===== src/rtl/pmbus_cmd_sequencer_pkg.sv =====
// Purpose: shared types, PMBus command codes and the default power-up command table.
// Latency: n/a (definitions only).
// Backpressure: n/a.
package pmbus_cmd_sequencer_pkg;

    typedef enum logic [2:0] {
        ST_IDLE  = 3'd0,
        ST_LOAD  = 3'd1,
        ST_ISSUE = 3'd2,
        ST_WAIT  = 3'd3,
        ST_GAP   = 3'd4,
        ST_DONE  = 3'd5,
        ST_ERR   = 3'd6
    } seq_state_t;

    localparam logic [7:0] CMD_PAGE                = 8'h00;
    localparam logic [7:0] CMD_OPERATION           = 8'h01;
    localparam logic [7:0] CMD_ON_OFF_CONFIG       = 8'h02;
    localparam logic [7:0] CMD_VOUT_COMMAND        = 8'h21;
    localparam logic [7:0] CMD_VOUT_MAX            = 8'h24;
    localparam logic [7:0] CMD_IOUT_OC_FAULT_LIMIT = 8'h46;

    typedef struct packed {
        logic [7:0]  cmd;
        logic [1:0]  len;
        logic [15:0] data;
    } cmd_entry_t;

    // Bring-up order: select page, arm on/off control, clamp VOUT_MAX before
    // programming VOUT, set the OC limit, and only then switch the rail on.
    function automatic cmd_entry_t default_entry(input logic [3:0] idx);
        cmd_entry_t e;
        e = '0;
        case (idx)
            4'd0:    e = '{cmd: CMD_PAGE,                len: 2'd1, data: 16'h0000};
            4'd1:    e = '{cmd: CMD_ON_OFF_CONFIG,       len: 2'd1, data: 16'h001A};
            4'd2:    e = '{cmd: CMD_VOUT_MAX,            len: 2'd2, data: 16'h0300};
            4'd3:    e = '{cmd: CMD_VOUT_COMMAND,        len: 2'd2, data: 16'h0266};
            4'd4:    e = '{cmd: CMD_IOUT_OC_FAULT_LIMIT, len: 2'd2, data: 16'hF828};
            4'd5:    e = '{cmd: CMD_OPERATION,           len: 2'd1, data: 16'h0080};
            default: e = '0;
        endcase
        return e;
    endfunction

endpackage


===== src/rtl/pmbus_cmd_sequencer_rom.sv =====
// Purpose: command table lookup, step index in, {cmd, len, data} out.
// Latency: combinational, zero cycles.
// Backpressure: none; output follows the index continuously.
module pmbus_cmd_rom
    import pmbus_cmd_sequencer_pkg::*;
(
    input  logic [3:0]  step,
    output logic [7:0]  cmd,
    output logic [1:0]  len,
    output logic [15:0] data
);

    cmd_entry_t entry;

    // Table lookup; indices past the table return an empty zero-length entry.
    always_comb begin
        entry = default_entry(step);
    end

    assign cmd  = entry.cmd;
    assign len  = entry.len;
    assign data = entry.data;

endmodule


===== src/rtl/pmbus_cmd_sequencer.sv =====
// Purpose: walk the PMBus command table, issuing one write per step with retry, gap and timeout.
// Latency: start->first O_wr_pulse 2 cycles; completion->next issue GAP_CYC+2 cycles.
// Backpressure: waits on I_fh_pulse per command; I_start ignored while busy.
module pmbus_cmd_sequencer
    import pmbus_cmd_sequencer_pkg::*;
#(
    parameter logic [6:0] DEV_ADDR    = 7'h24,
    parameter int         N_STEPS     = 6,
    parameter int         GAP_CYC     = 4000,
    parameter int         TIMEOUT_CYC = 40000,
    parameter int         MAX_RETRY   = 3
) (
    input  logic        I_clk,
    input  logic        I_rst,
    input  logic        I_start,
    output logic        O_wr_pulse,
    output logic [6:0]  O_addr,
    output logic [7:0]  O_cmd,
    output logic [15:0] O_data,
    output logic [1:0]  O_len,
    input  logic        I_fh_pulse,
    input  logic        I_nack,
    output logic        O_busy,
    output logic        O_done,
    output logic        O_err,
    output logic        O_cntl,
    output logic [3:0]  O_step
);

    localparam logic [15:0] GAP_LAST  = 16'(GAP_CYC - 1);
    localparam logic [15:0] TO_LAST   = 16'(TIMEOUT_CYC - 1);
    localparam logic [15:0] RETRY_MAX = 16'(MAX_RETRY);
    localparam logic [3:0]  STEP_LAST = 4'(N_STEPS - 1);

    seq_state_t  state;
    logic [3:0]  step;
    logic [15:0] retry;
    logic [15:0] gap_cnt;
    logic [15:0] to_cnt;
    logic        reissue;

    logic [7:0]  rom_cmd;
    logic [1:0]  rom_len;
    logic [15:0] rom_data;

    logic        wait_ok;
    logic        wait_fail;

    pmbus_cmd_rom u_rom (
        .step (step),
        .cmd  (rom_cmd),
        .len  (rom_len),
        .data (rom_data)
    );

    // A writer response always wins over a timeout landing in the same cycle.
    assign wait_ok   = I_fh_pulse & ~I_nack;
    assign wait_fail = I_fh_pulse ? I_nack : (to_cnt == TO_LAST);

    // Sequencer FSM with all outputs registered.
    always_ff @(posedge I_clk) begin
        if (I_rst) begin
            state      <= ST_IDLE;
            step       <= '0;
            retry      <= '0;
            gap_cnt    <= '0;
            to_cnt     <= '0;
            reissue    <= 1'b0;
            O_wr_pulse <= 1'b0;
            O_addr     <= DEV_ADDR;
            O_cmd      <= '0;
            O_data     <= '0;
            O_len      <= '0;
            O_busy     <= 1'b0;
            O_done     <= 1'b0;
            O_err      <= 1'b0;
            O_cntl     <= 1'b0;
            O_step     <= '0;
        end else begin
            O_wr_pulse <= 1'b0;
            O_done     <= 1'b0;
            case (state)
                ST_IDLE, ST_DONE, ST_ERR: begin
                    if (I_start) begin
                        state   <= ST_LOAD;
                        step    <= '0;
                        retry   <= '0;
                        reissue <= 1'b0;
                        O_step  <= '0;
                        O_err   <= 1'b0;
                        O_cntl  <= 1'b0;
                        O_busy  <= 1'b1;
                    end
                end
                ST_LOAD: begin
                    // Command fields are captured only here, so they hold
                    // steady for the writer through ISSUE and WAIT.
                    O_addr     <= DEV_ADDR;
                    O_cmd      <= rom_cmd;
                    O_len      <= rom_len;
                    O_data     <= rom_data;
                    O_step     <= step;
                    O_wr_pulse <= 1'b1;
                    state      <= ST_ISSUE;
                end
                ST_ISSUE: begin
                    to_cnt <= '0;
                    state  <= ST_WAIT;
                end
                ST_WAIT: begin
                    if (wait_ok) begin
                        retry   <= '0;
                        reissue <= 1'b0;
                        gap_cnt <= '0;
                        state   <= ST_GAP;
                    end else if (wait_fail) begin
                        if (retry == RETRY_MAX) begin
                            state  <= ST_ERR;
                            O_err  <= 1'b1;
                            O_cntl <= 1'b0;
                            O_busy <= 1'b0;
                        end else begin
                            retry   <= retry + 16'd1;
                            reissue <= 1'b1;
                            gap_cnt <= '0;
                            state   <= ST_GAP;
                        end
                    end else begin
                        to_cnt <= to_cnt + 16'd1;
                    end
                end
                ST_GAP: begin
                    if (gap_cnt == GAP_LAST) begin
                        if (reissue) begin
                            state <= ST_LOAD;
                        end else if (step == STEP_LAST) begin
                            state  <= ST_DONE;
                            O_done <= 1'b1;
                            O_cntl <= 1'b1;
                            O_busy <= 1'b0;
                        end else begin
                            step  <= step + 4'd1;
                            state <= ST_LOAD;
                        end
                    end else begin
                        gap_cnt <= gap_cnt + 16'd1;
                    end
                end
                default: begin
                    state  <= ST_IDLE;
                    O_busy <= 1'b0;
                end
            endcase
        end
    end

endmodule


===== config.mk =====
export PLATFORM = ihp-sg13g2
export DESIGN_NAME = pmbus_cmd_sequencer
export DESIGN_NICKNAME = d
export VERILOG_FILES = /design/src/rtl/pmbus_cmd_sequencer_pkg.sv /design/src/rtl/pmbus_cmd_sequencer_rom.sv /design/src/rtl/pmbus_cmd_sequencer.sv
export SDC_FILE = /design/constraint.sdc
export NUM_CORES = 1
export LEC_CHECK = 0
export BUFFER_PORTS_ARGS = -buffer_cell sg13g2_buf_2
export CORE_ASPECT_RATIO = 0.75
export CORE_MARGIN = 22
export CORE_UTILIZATION = 45
export CTS_BUF_LIST = sg13g2_buf_8
export DETAILED_ROUTE_END_ITERATION = 6
export GPL_TIMING_DRIVEN = 0
export PLACE_DENSITY = 0.69
export RECOVER_POWER = 100
export SETUP_SLACK_MARGIN = 0.1
export SYNTH_ARGS = -nofsm -noshare
export SYNTH_HDL_FRONTEND = slang
export SYNTH_HIERARCHICAL = 1
export SYNTH_SLANG_ARGS = --single-unit

===== constraint.sdc =====
create_clock -name I_clk -period 1.85 [get_ports I_clk]
set_input_delay 0.2775 -clock I_clk [delete_from_list [all_inputs] [get_ports I_clk]]
set_output_delay 0.2775 -clock I_clk [all_outputs]
set_load 0.02 [all_outputs]

# --- Word-level counts from Yosys, hierarchy flattened ---
# Cells that the tools add are included.
totals:
  mem_count: 0
  inputBits: 5
  out_inout_bits: 42
  mem_bits_rw: 0
  wordCells: 122
  mem_bits_ro: 0
  ff_bits: 91
  latch_bits: 0
classes:
  mux: 52
  order_cmp: 0
  shift: 0
  n_eq_ne: 26
  n_bitwise: 5
  n_addsub: 4
  reduce_logical: 20
  div: 0
  mul: 0
op_table:
  columns: ["operator", "count"]
  rows:
  - ["2-to-1 mux 16 bit", 10]
  - ["case mux 25 bit (6 select lines)", 1]
  - ["case mux 16 bit (2 select lines)", 3]
  - ["adder 16 x 1 -> 16 bit, second input constant", 3]
  - ["2-to-1 mux 1 bit", 20]
  - ["inequality test 2 bit, second input constant", 10]
  - ["2-to-1 mux 3 bit", 6]
  - ["== test 16 x 12 -> 1 bit, second input constant", 1]
  - ["== test 16 bit, second input constant", 1]
  - ["== test 16 x 2 -> 1 bit, second input constant", 1]
  - ["2-to-1 mux 4 bit", 4]
  - ["case mux 4 bit (2 select lines)", 2]
  - ["AND reduction 8 bit", 2]
  - ["case mux 3 bit (5 select lines)", 1]
  - ["AND reduction 5 bit", 2]
  - ["nonzero test 2 bit", 5]
  - ["== test 3 bit, second input constant", 3]
  - ["== test 4 x 2 -> 1 bit, second input constant", 2]
  - ["== test 4 x 3 -> 1 bit, second input constant", 2]
  - ["AND reduction 4 bit", 2]
  - ["== test 3 x 2 -> 1 bit, second input constant", 2]
  - ["inequality test 3 bit, second input constant", 2]
  - ["AND reduction 3 bit", 2]
  - ["adder 4 x 1 -> 4 bit, second input constant", 1]
  - ["15 further kinds", 19]

# --- Depth between registers and ports, before layout ---
# Gate-level depths: netlist (run 1).
logic_depth:
  ltp_word: 5
  mapped_depth: 11
  mapped_depth_nobuf: 7

# --- Hierarchy ---
# The synthesis (run 1) kept the hierarchy.
by_module_without_submodules:
  columns: ["mod", "seq_area_each_um2", "area_per_inst_um2", "cells_per_inst", "instances"]
  rows:
  - ["pmbus_cmd_sequencer", 4458.0, 9048.2, 575, 1]
  - ["pmbus_cmd_rom", 0.0, 295.7, 33, 1]

# --- Least setup slack after synthesis (run 1) ---
# OpenSTA, ideal clock, no wires.
synth_path:
  kind: "reg2reg"
  startpoint: "reg to_cnt[0]"
  endpoint: "reg gap_cnt[8]"
  arrival_ps: 1388
  required_time_ps: 1730
  synth_period_minus_slack_ps: 1507
  path_buffers: 4
  stages_incl_launch_ff: 12
  setup_slack_ps: 343
  path_cell_list: "dfrbpq_1 and3_2 and4_1 buf_8 nand3_1 buf_4 a221oi_1 buf_4 buf_16 nand3_1 xor2_1 nor2_2"
synth_via:
  elab_chain_cells: 4
synth_rtl:
  columns: ["element", "line_no", "rtl"]
  rows:
  - ["start: declaration", "pmbus_cmd_sequencer.sv:39", "logic [15:0] to_cnt;"]
  - ["start signal: assignment", "pmbus_cmd_sequencer.sv:129", "to_cnt <= to_cnt + 16'd1;"]
  - ["== test 16 bit", "pmbus_cmd_sequencer.sv:58", "assign wait_fail = I_fh_pulse ? I_nack : (to_cnt == TO_LAST);"]
  - ["2-to-1 mux 1 bit", "pmbus_cmd_sequencer.sv:58", null]
  - ["inequality test 3 bit (no source line)", null, null]
  - ["AND reduction 4 bit (no source line)", null, null]
  - ["end signal: assignment", "pmbus_cmd_sequencer.sv:146", "gap_cnt <= gap_cnt + 16'd1;"]
  - ["end: declaration", "pmbus_cmd_sequencer.sv:38", "logic [15:0] gap_cnt;"]
# No other way between the ends.
# A chain may end at the register's enable or synchronous reset.

# --- Worst setup path after layout (run 1) ---
layout_path:
  startpoint: "reg to_cnt[2]"
  endpoint: "reg gap_cnt[10]"
# The elaborated chain is that of the path after synthesis.

==> impl_metrics.tcl, run 1 <==
set metrics [dict create \
    status "finished with violations" \
    violations "max-fanout violations" \
    reg2reg_slack_ps 130 \
    crit_chain "and3_2, and4_1, buf_8, nand3_1, buf_1, a221oi_1, buf_1, buf_1, nand4_1, xor2_1, nor2_1" \
    postRouteAntennaNets 0 \
    setup-tns-final_ps 0 \
    ioPinCount 47 \
    maxCapViolCount 0 \
    first_pass_iters 4 \
    finalNetCount 808 \
    taps 0 \
    first_global_vias 4570 \
    intPower_mw 4.06 \
    period_share 0.928 \
    antenna_cells 0 \
    post_drt_wl_per_cell_um 21.9 \
    antenna_found_initial 0 \
    gp_congestion 0.507 \
    clkTransAtPathRegs_ps 30 \
    drtIter0Drc 263 \
    clk_latency_ps 230 \
    switching_power_mw 1.36 \
    placed_area_um2 10600 \
    power_leakage_nw 598 \
    cp-end-kind "flop" \
    die_h_um 169 \
    power_frac_clock 0.218 \
    rows 32 \
    synth.distinct_cells 41 \
    grt_first_pass_wirelength_um 28500 \
    dieWidth_um 210 \
    arrival_ps 1830 \
    finalWirelength_um 17600 \
    crit_top_cell "buf_1" \
    cts_buffer_depth 2 \
    area_delta_synth_final_pct 18.6 \
    path_buf_inv 4 \
    path_class "flop to flop" \
    numCtsBuffers 17 \
    fmax_mhz 582 \
    min_period_ps 1720 \
    cp_slowest_cell "dfrbpq_1" \
    htreeDepth 4 \
    crit_path_start_kind "flop" \
    required_ps 1960 \
    synth_flop_cell "dfrbpq_1" \
    drv_fanout 1 \
    final_cell_area_um2 11100 \
    grt_setup_unrepaired "yes" \
    final_common_cell "buf_1" \
    grt_max_degree 17 \
    drc 0 \
    port-buffer-count 38 \
    grt_overflow 0 \
    synth-seq-cells 91 \
    seqPwrFrac 0.537 \
    grtUsageTotal 0.0686 \
    place_ws_ps -62.8 \
    finalMaxSlewViolations 0 \
    cts_tree "built" \
    drive_gt1_frac 0.0819 \
    slew_headroom 0.887 \
    clock_sinks 91 \
    fp.coreArea_um2 20100 \
    swShare 0.251 \
    ir_worst_vdd_mv 7.23 \
    max_stage_delay_ps 200 \
    power_density_nw_per_um2 489 \
    fin_util 0.551 \
    comb_power_share 0.245 \
    cts-root-buf "buf_8" \
    dieArea_um2 35500 \
    setup_slack_ps 132 \
    ys_seq_area_frac 0.477 \
    vias 4494 \
    synth_area_um2 9340 \
    avgSynthCellArea_um2 15.4 \
    hp-class "input port to flop" \
    cp_max_fo 7 \
    viasPerCell 5.58 \
    hpwl_um 13800 \
    path_delay_family "simple AND/OR/NAND/NOR gates" \
    synth_cells 608 \
    finalSetupViolCount 0 \
    start_util 0.465 \
    final_cell_mix "buf_1 (115), tiehi (93), dfrbpq_1 (89), nand2_1 (81), a21oi_1 (68)" \
    finalHoldViolCount 0 \
    fin_skew_ps 7.95 \
    tightest_slew_ps 284 \
    yosys_warnings 4 \
]
-- power by group through the flow --
stage	registers, mW	clock network, mW	logic, mW
3_5_place_dp	2.94	0	1.30
2_1_floorplan	2.97	0	0.898
6_report	2.91	1.18	1.33
5_1_grt	2.92	1.29	1.47
3_3_place_gp	2.94	0	1.21
4_1_cts	2.91	1.21	1.32
-- cells by family (layout without fill, tap and decap cells) --
logic type	after synthesis	after routing	share of synthesized area
AO/OA/AOI/OAI	133	133	0.139
buffers and inverters	85	183	0.0775
XOR/XNOR	17	17	0.0264
flip-flops	91	91	0.477
other	3	103	0.00233
multiplexers	8	8	0.0157
AND/OR/NAND/NOR	271	271	0.262
-- what timing repair did --
action / 4_1_cts / 5_1_grt
hold buffers: 0 / 0
pin swaps: 3 / 7
endpoints found under the hold margin: 0 / 0
setup endpoints to repair: 24 / 28
setup buffers: 2 / 10
gates resized for setup: 6 / 10
-- through the flow --
stage	hold slack, ps	total power, mW	std cells
floorplan	289	3.86	708
global placement	286	4.15	746
detailed placement	290	4.24	772
CTS	264	5.45	796
global route	273	5.68	806
finish	272	5.41	806
-- metal layers --
metal	vias up	wire (um)	GRT usage
Metal1	2419	-	-
Metal2	1982	9100	0.167
Metal3	91	8060	0.114
Metal4	2	465	0
Metal5	-	0	0
-- synth_stat cells (10+ instances only) --
master	number	area share
buf_2	12	0.012
nand2_1	81	0.063
buf_1	43	0.033
a21o_1	10	0.014
o21ai_1	43	0.042
nor3_1	18	0.017
and2_1	17	0.017
nor2_1	43	0.033
a21oi_1	67	0.065
inv_1	20	0.012
dfrbpq_1	91	0.48
nand3_1	28	0.027
xor2_1	12	0.019
nand4_1	13	0.015
-- sequential cells by signal (all words and copies together) (netlist names) --
name / flops
O_data: 16
gap_cnt: 16
retry: 16
to_cnt: 16
O_cmd: 8
O_step: 4
step: 4
state: 3
O_len: 2
O_busy: 1
O_cntl: 1
O_done: 1
O_err: 1
O_wr_pulse: 1
reissue: 1
-- area by class of cell --
| class | count | area [um2] |
|---|---|---|
| clock buffers | 17 | 401 |
| multi-input cells | 429 | 4140 |
| tie cells | 103 | 748 |
| plain buffers | 65 | 601 |
| flip-flops and latches | 91 | 4460 |
| inverters | 20 | 109 |
| repair buffers | 76 | 593 |
| clock inverters | 5 | 27.2 |
| fillers | 1183 | 9010 |
-- tightest hold or removal path, delay by kind of cell --
kind / cells / cell delay, ps
compound gates: 2 / 80
buf+inv: 2 / 110
-- path summary, 6_finish.rpt --
kind / startpoint / end / depth (start not counted)
hold / removal: I_rst / state[2] / 4
setup reg to reg: to_cnt[2] / gap_cnt[10] / 11
hold reg to reg: O_data[12] / O_data[12] / 2
setup / recovery: to_cnt[2] / gap_cnt[10] / 11
Note: power is estimated with default switching activity, not from simulation.
==> run 2, diff against run 1 <==
--- a/config.mk
+++ b/config.mk
@@ -12,9 +12,10 @@
 export CTS_BUF_LIST = sg13g2_buf_8
 export DETAILED_ROUTE_END_ITERATION = 6
 export GPL_TIMING_DRIVEN = 0
-export PLACE_DENSITY = 0.69
+export PLACE_DENSITY = 0.75
 export RECOVER_POWER = 100
 export SETUP_SLACK_MARGIN = 0.1
+export SLEW_MARGIN = 10
 export SYNTH_ARGS = -nofsm -noshare
 export SYNTH_HDL_FRONTEND = slang
 export SYNTH_HIERARCHICAL = 1
==> impl_metrics.tcl, run 2 (synthesis gave the netlist of run 1 again) <==
set metrics [dict create \
    final_common_cell "buf_1" \
    grt_setup_unrepaired "no" \
    fin_skew_ps 5.07 \
    rows 32 \
    fin_util 0.556 \
    drv_fanout 1 \
    ir_worst_vdd_mv 6.85 \
    grt_overflow 0 \
    busiest_layer "Metal2" \
    gp_congestion 0.517 \
    numCtsBuffers 17 \
    wl_metal3_um 8070 \
    finalMaxSlewViolations 0 \
    drive_gt1_frac 0.0807 \
    cts_tree "built" \
    grt_max_degree 17 \
    dieArea_um2 35500 \
    die_h_um 169 \
    grt_first_pass_wirelength_um 28700 \
    cp_max_fo 7 \
    finalNetCount 820 \
    finalHoldViolCount 0 \
    fmax_mhz 587 \
    setup-tns-final_ps 0 \
    port-buffer-count 38 \
    setup_slack_ps 147 \
    slew_headroom 0.887 \
    htreeDepth 4 \
    clock_sinks 91 \
    required_ps 1960 \
    postRouteAntennaNets 0 \
    place_ws_ps -116 \
    cp-end-kind "flop" \
    taps 0 \
    start_util 0.465 \
    power_mw 5.43 \
    wl_metal2_um 9330 \
    grtUsageTotal 0.0689 \
    final_cell_count_no_fill 818 \
    crit_path_start_kind "flop" \
    drtIter0Drc 247 \
    violations "max-fanout violations" \
    arrival_ps 1810 \
    first_global_vias 4602 \
    dieWidth_um 210 \
    viasPerCell 5.60 \
    status "finished with violations" \
    grt.metal4_usage 0.00177 \
    area_delta_synth_final_pct 19.6 \
    drc 0 \
    metal4_length_um 600 \
    vias 4579 \
    fill_cells 1171 \
    power_leakage_nw 596 \
    power_density_nw_per_um2 487 \
    antenna_cells 0 \
    fp.coreArea_um2 20100 \
    cts-root-buf "buf_8" \
    hp-class "flop to flop" \
    final_cell_area_um2 11200 \
    placed_area_um2 10600 \
    post_drt_wl_per_cell_um 22.0 \
    ioPinCount 47 \
    clkTransAtPathRegs_ps 30 \
    first_pass_iters 5 \
    period_share 0.920 \
    use_metal2 0.166 \
    metal3_usage 0.114 \
    cts_buffer_depth 2 \
    antenna_found_initial 0 \
    finalSetupViolCount 0 \
    holdWs_ps 295 \
    path_class "flop to flop" \
    maxCapViolCount 0 \
    min_period_ps 1700 \
    dp.cells 772 \
    finalWirelength_um 18000 \
    hpwl_um 13900 \
    final_cell_mix "buf_1 (127), tiehi (93), dfrbpq_1 (88), nand2_1 (81), a21oi_1 (68)" \
    clk_latency_ps 230 \
    tightest_slew_ps 284 \
]
==> run 2: worst max-delay path, cell delays in order, from the launching register on <==
cell,delay (ps)
dfrbpq_2,210
and3_2,150
and4_1,150
buf_8,80
nand3_1,80
buf_4,110
buf_1,80
buf_1,70
a221oi_1,140
buf_4,150
or2_2,90
buf_8,80
o21ai_1,50
mux2_1,120
==> run 2: cell type report <==
cell class              count  area [um2]  share of cell area
flip-flops and latches     91        4460               0.400
tie cells                 103         748              0.0669
inverters                  20         109             0.00974
repair buffers             88         677              0.0606
clock inverters             5        27.2             0.00244
plain buffers              65         611              0.0547
multi-input cells         429        4140               0.370
clock buffers              17         401              0.0359
==> run 2: worst paths after layout <==
check	depth (start not counted)	slack, ps	start	to
hold / removal	2	300	O_data[9]	O_data[9]
setup reg to reg	13	150	to_cnt[0]	retry[5]
setup / recovery	13	150	to_cnt[0]	retry[5]
hold reg to reg	2	300	O_data[9]	O_data[9]
==> run 2: timing repair <==
| item | in CTS | in global routing |
|---|---|---|
| hold buffers | 0 | 0 |
| setup endpoints to repair | 29 | 31 |
| setup buffers | 4 | 20 |
| pin swaps | 3 | 7 |
| cloned | 0 | 0 |
| gates resized for setup | 5 | 11 |
==> run 2: routing by layer <==
metal | up-vias | share of wire
Metal3 | 103 | 0.45
Metal2 | 2022 | 0.52
Metal1 | 2450 | -
Metal4 | 4 | 0.033
Metal5 | - | 0.00072
==> run 2: power by group <==
part           total, mW  switching, mW  internal [mW]
sequential          2.91         0.0609           2.85
clock               1.17          0.491          0.677
combinational       1.36          0.811          0.545
==> run 3, diff against run 2 <==
--- a/config.mk
+++ b/config.mk
@@ -8,11 +8,11 @@
 export BUFFER_PORTS_ARGS = -buffer_cell sg13g2_buf_2
 export CORE_ASPECT_RATIO = 0.75
 export CORE_MARGIN = 22
-export CORE_UTILIZATION = 45
+export CORE_UTILIZATION = 55
 export CTS_BUF_LIST = sg13g2_buf_8
 export DETAILED_ROUTE_END_ITERATION = 6
 export GPL_TIMING_DRIVEN = 0
-export PLACE_DENSITY = 0.75
+export PLACE_DENSITY = 0.8
 export RECOVER_POWER = 100
 export SETUP_SLACK_MARGIN = 0.1
 export SLEW_MARGIN = 10
==> impl_metrics.tcl, run 3 (synthesis gave the netlist of run 1 again) <==
set metrics [dict create \
    fmax_mhz 595 \
    comb_power_share 0.247 \
    slew_headroom 0.881 \
    port-buffer-count 38 \
    path_buf_inv 5 \
    fin_util 0.673 \
    hpwl_um 13600 \
    power_mw 5.43 \
    setup_slack_ps 169 \
    placed_area_um2 10600 \
    drc 0 \
    htreeDepth 4 \
    fp.coreArea_um2 16500 \
    drive_gt1_frac 0.0817 \
    clock_sinks 91 \
    path_class "flop to flop" \
    tightest_slew_ps 298 \
    power_density_nw_per_um2 490 \
    fin_skew_ps 6.58 \
    ir_worst_vdd_mv 15.1 \
    crit_path_start_kind "flop" \
    clkTransAtPathRegs_ps 30 \
    seqPwrFrac 0.536 \
    min_period_ps 1680 \
    swShare 0.253 \
    grt_max_degree 17 \
    vias 4655 \
    final_cell_area_um2 11100 \
    cts-root-buf "buf_8" \
    setup-tns-final_ps 0 \
    cp_max_fo 8 \
    crit_chain "buf_1, nor2_2, nand2_2, a21o_1, buf_1, a221oi_1, buf_4, buf_16, buf_4, nand3_1, xor2_1, nor2_2" \
    path_delay_family "buffers and inverters" \
    period_share 0.908 \
    switching_power_mw 1.38 \
    viasPerCell 5.76 \
    power_leakage_nw 385 \
    antenna_cells 0 \
    power_frac_clock 0.217 \
    place_ws_ps -97.3 \
    gp_congestion 0.508 \
    status "finished with violations" \
    grt_setup_unrepaired "no" \
    drv_fanout 1 \
    area_delta_synth_final_pct 18.6 \
    drtIter0Drc 323 \
    max_stage_delay_ps 170 \
    ioPinCount 47 \
    clk_latency_ps 230 \
    rows 29 \
    dieArea_um2 30500 \
    dieWidth_um 195 \
    cts_buffer_depth 2 \
    finalHoldViolCount 0 \
    finalWirelength_um 17500 \
    required_ps 1960 \
    finalSetupViolCount 0 \
    antenna_found_initial 0 \
    final_cell_mix "buf_1 (115), tiehi (93), dfrbpq_1 (88), nand2_1 (81), a21oi_1 (68)" \
    finalNetCount 810 \
    arrival_ps 1790 \
    cts_tree "built" \
    violations "max-fanout violations" \
    grtUsageTotal 0.0784 \
    final_common_cell "buf_1" \
    cp-end-kind "flop" \
    taps 0 \
    cp_slowest_cell "dfrbpq_1" \
    hp-class "input port to flop" \
    numCtsBuffers 17 \
    grt_first_pass_wirelength_um 28100 \
    die_h_um 157 \
    grt_overflow 0 \
    intPower_mw 4.06 \
    first_pass_iters 4 \
    postRouteAntennaNets 0 \
    first_global_vias 4476 \
    finalMaxSlewViolations 0 \
    maxCapViolCount 0 \
    start_util 0.567 \
    post_drt_wl_per_cell_um 21.7 \
]
-- run 3: cell count changes in the layout (fill, tap and decap cells not counted) --
cell | previous run | this run
buf_1 | 127 | 115
nor4_2 | 2 | 1
nor4_1 | 7 | 8
buf_4 | 12 | 8
buf_8 | 19 | 20
nor2b_1 | 7 | 8
buf_2 | 11 | 16
nor2b_2 | 1 | 0
-- run 3: power groups by stage --
stage / combinational (mW) / clock, mW / sequential [mW]
3_3_place_gp: 1.20 / 0 / 2.94
3_5_place_dp: 1.30 / 0 / 2.94
2_1_floorplan: 0.898 / 0 / 2.97
4_1_cts: 1.32 / 1.21 / 2.91
5_1_grt: 1.46 / 1.27 / 2.92
6_report: 1.34 / 1.18 / 2.91
-- run 3: timing repair --
| action | 4_1_cts | 5_1_grt |
|---|---|---|
| hold buffers | 0 | 0 |
| pin swaps | 2 | 7 |
| endpoints found under the setup margin | 27 | 28 |
| resized for setup | 7 | 7 |
| cloned | 0 | 0 |
| setup buffers | 6 | 8 |
-- run 3: per-stage QoR --
step                instances  hold slack (ps)
finish                    808              269
global route              808              266
floorplan                 708              289
global placement          746              285
CTS                       800              263
detailed placement        772              291
-- run 3: final timing paths --
path	from	slack [ps]	depth (start not counted)	end
setup / recovery	state[1]	170	12	gap_cnt[9]
hold / removal	I_rst	270	4	state[2]
setup reg to reg	state[1]	170	12	gap_cnt[9]
hold reg to reg	O_data[10]	290	2	O_data[10]
-- run 3: worst min-delay path, cell delays in order --
cell	delay, ps
buf_2	60
inv_1	50
o21ai_1	50
a21oi_1	30
-- run 3: layer usage --
| metal | routed length (um) | GRT usage |
|---|---|---|
| Metal2 | 9130 | 0.202 |
| Metal3 | 7800 | 0.123 |
| Metal4 | 586 | 0 |
| Metal5 | 1 | 0 |
-- run 3: layout make-up --
| type | count | area [um2] |
|---|---|---|
| Fill cell | 841 | 5390 |
| Sequential cell | 91 | 4460 |
| Multi-Input combinational cell | 429 | 4120 |
| Tie cell | 103 | 748 |
| Timing Repair Buffer | 78 | 610 |
| Buffer | 65 | 602 |
| Clock buffer | 17 | 401 |
| Inverter | 20 | 109 |
| Clock inverter | 5 | 27.2 |
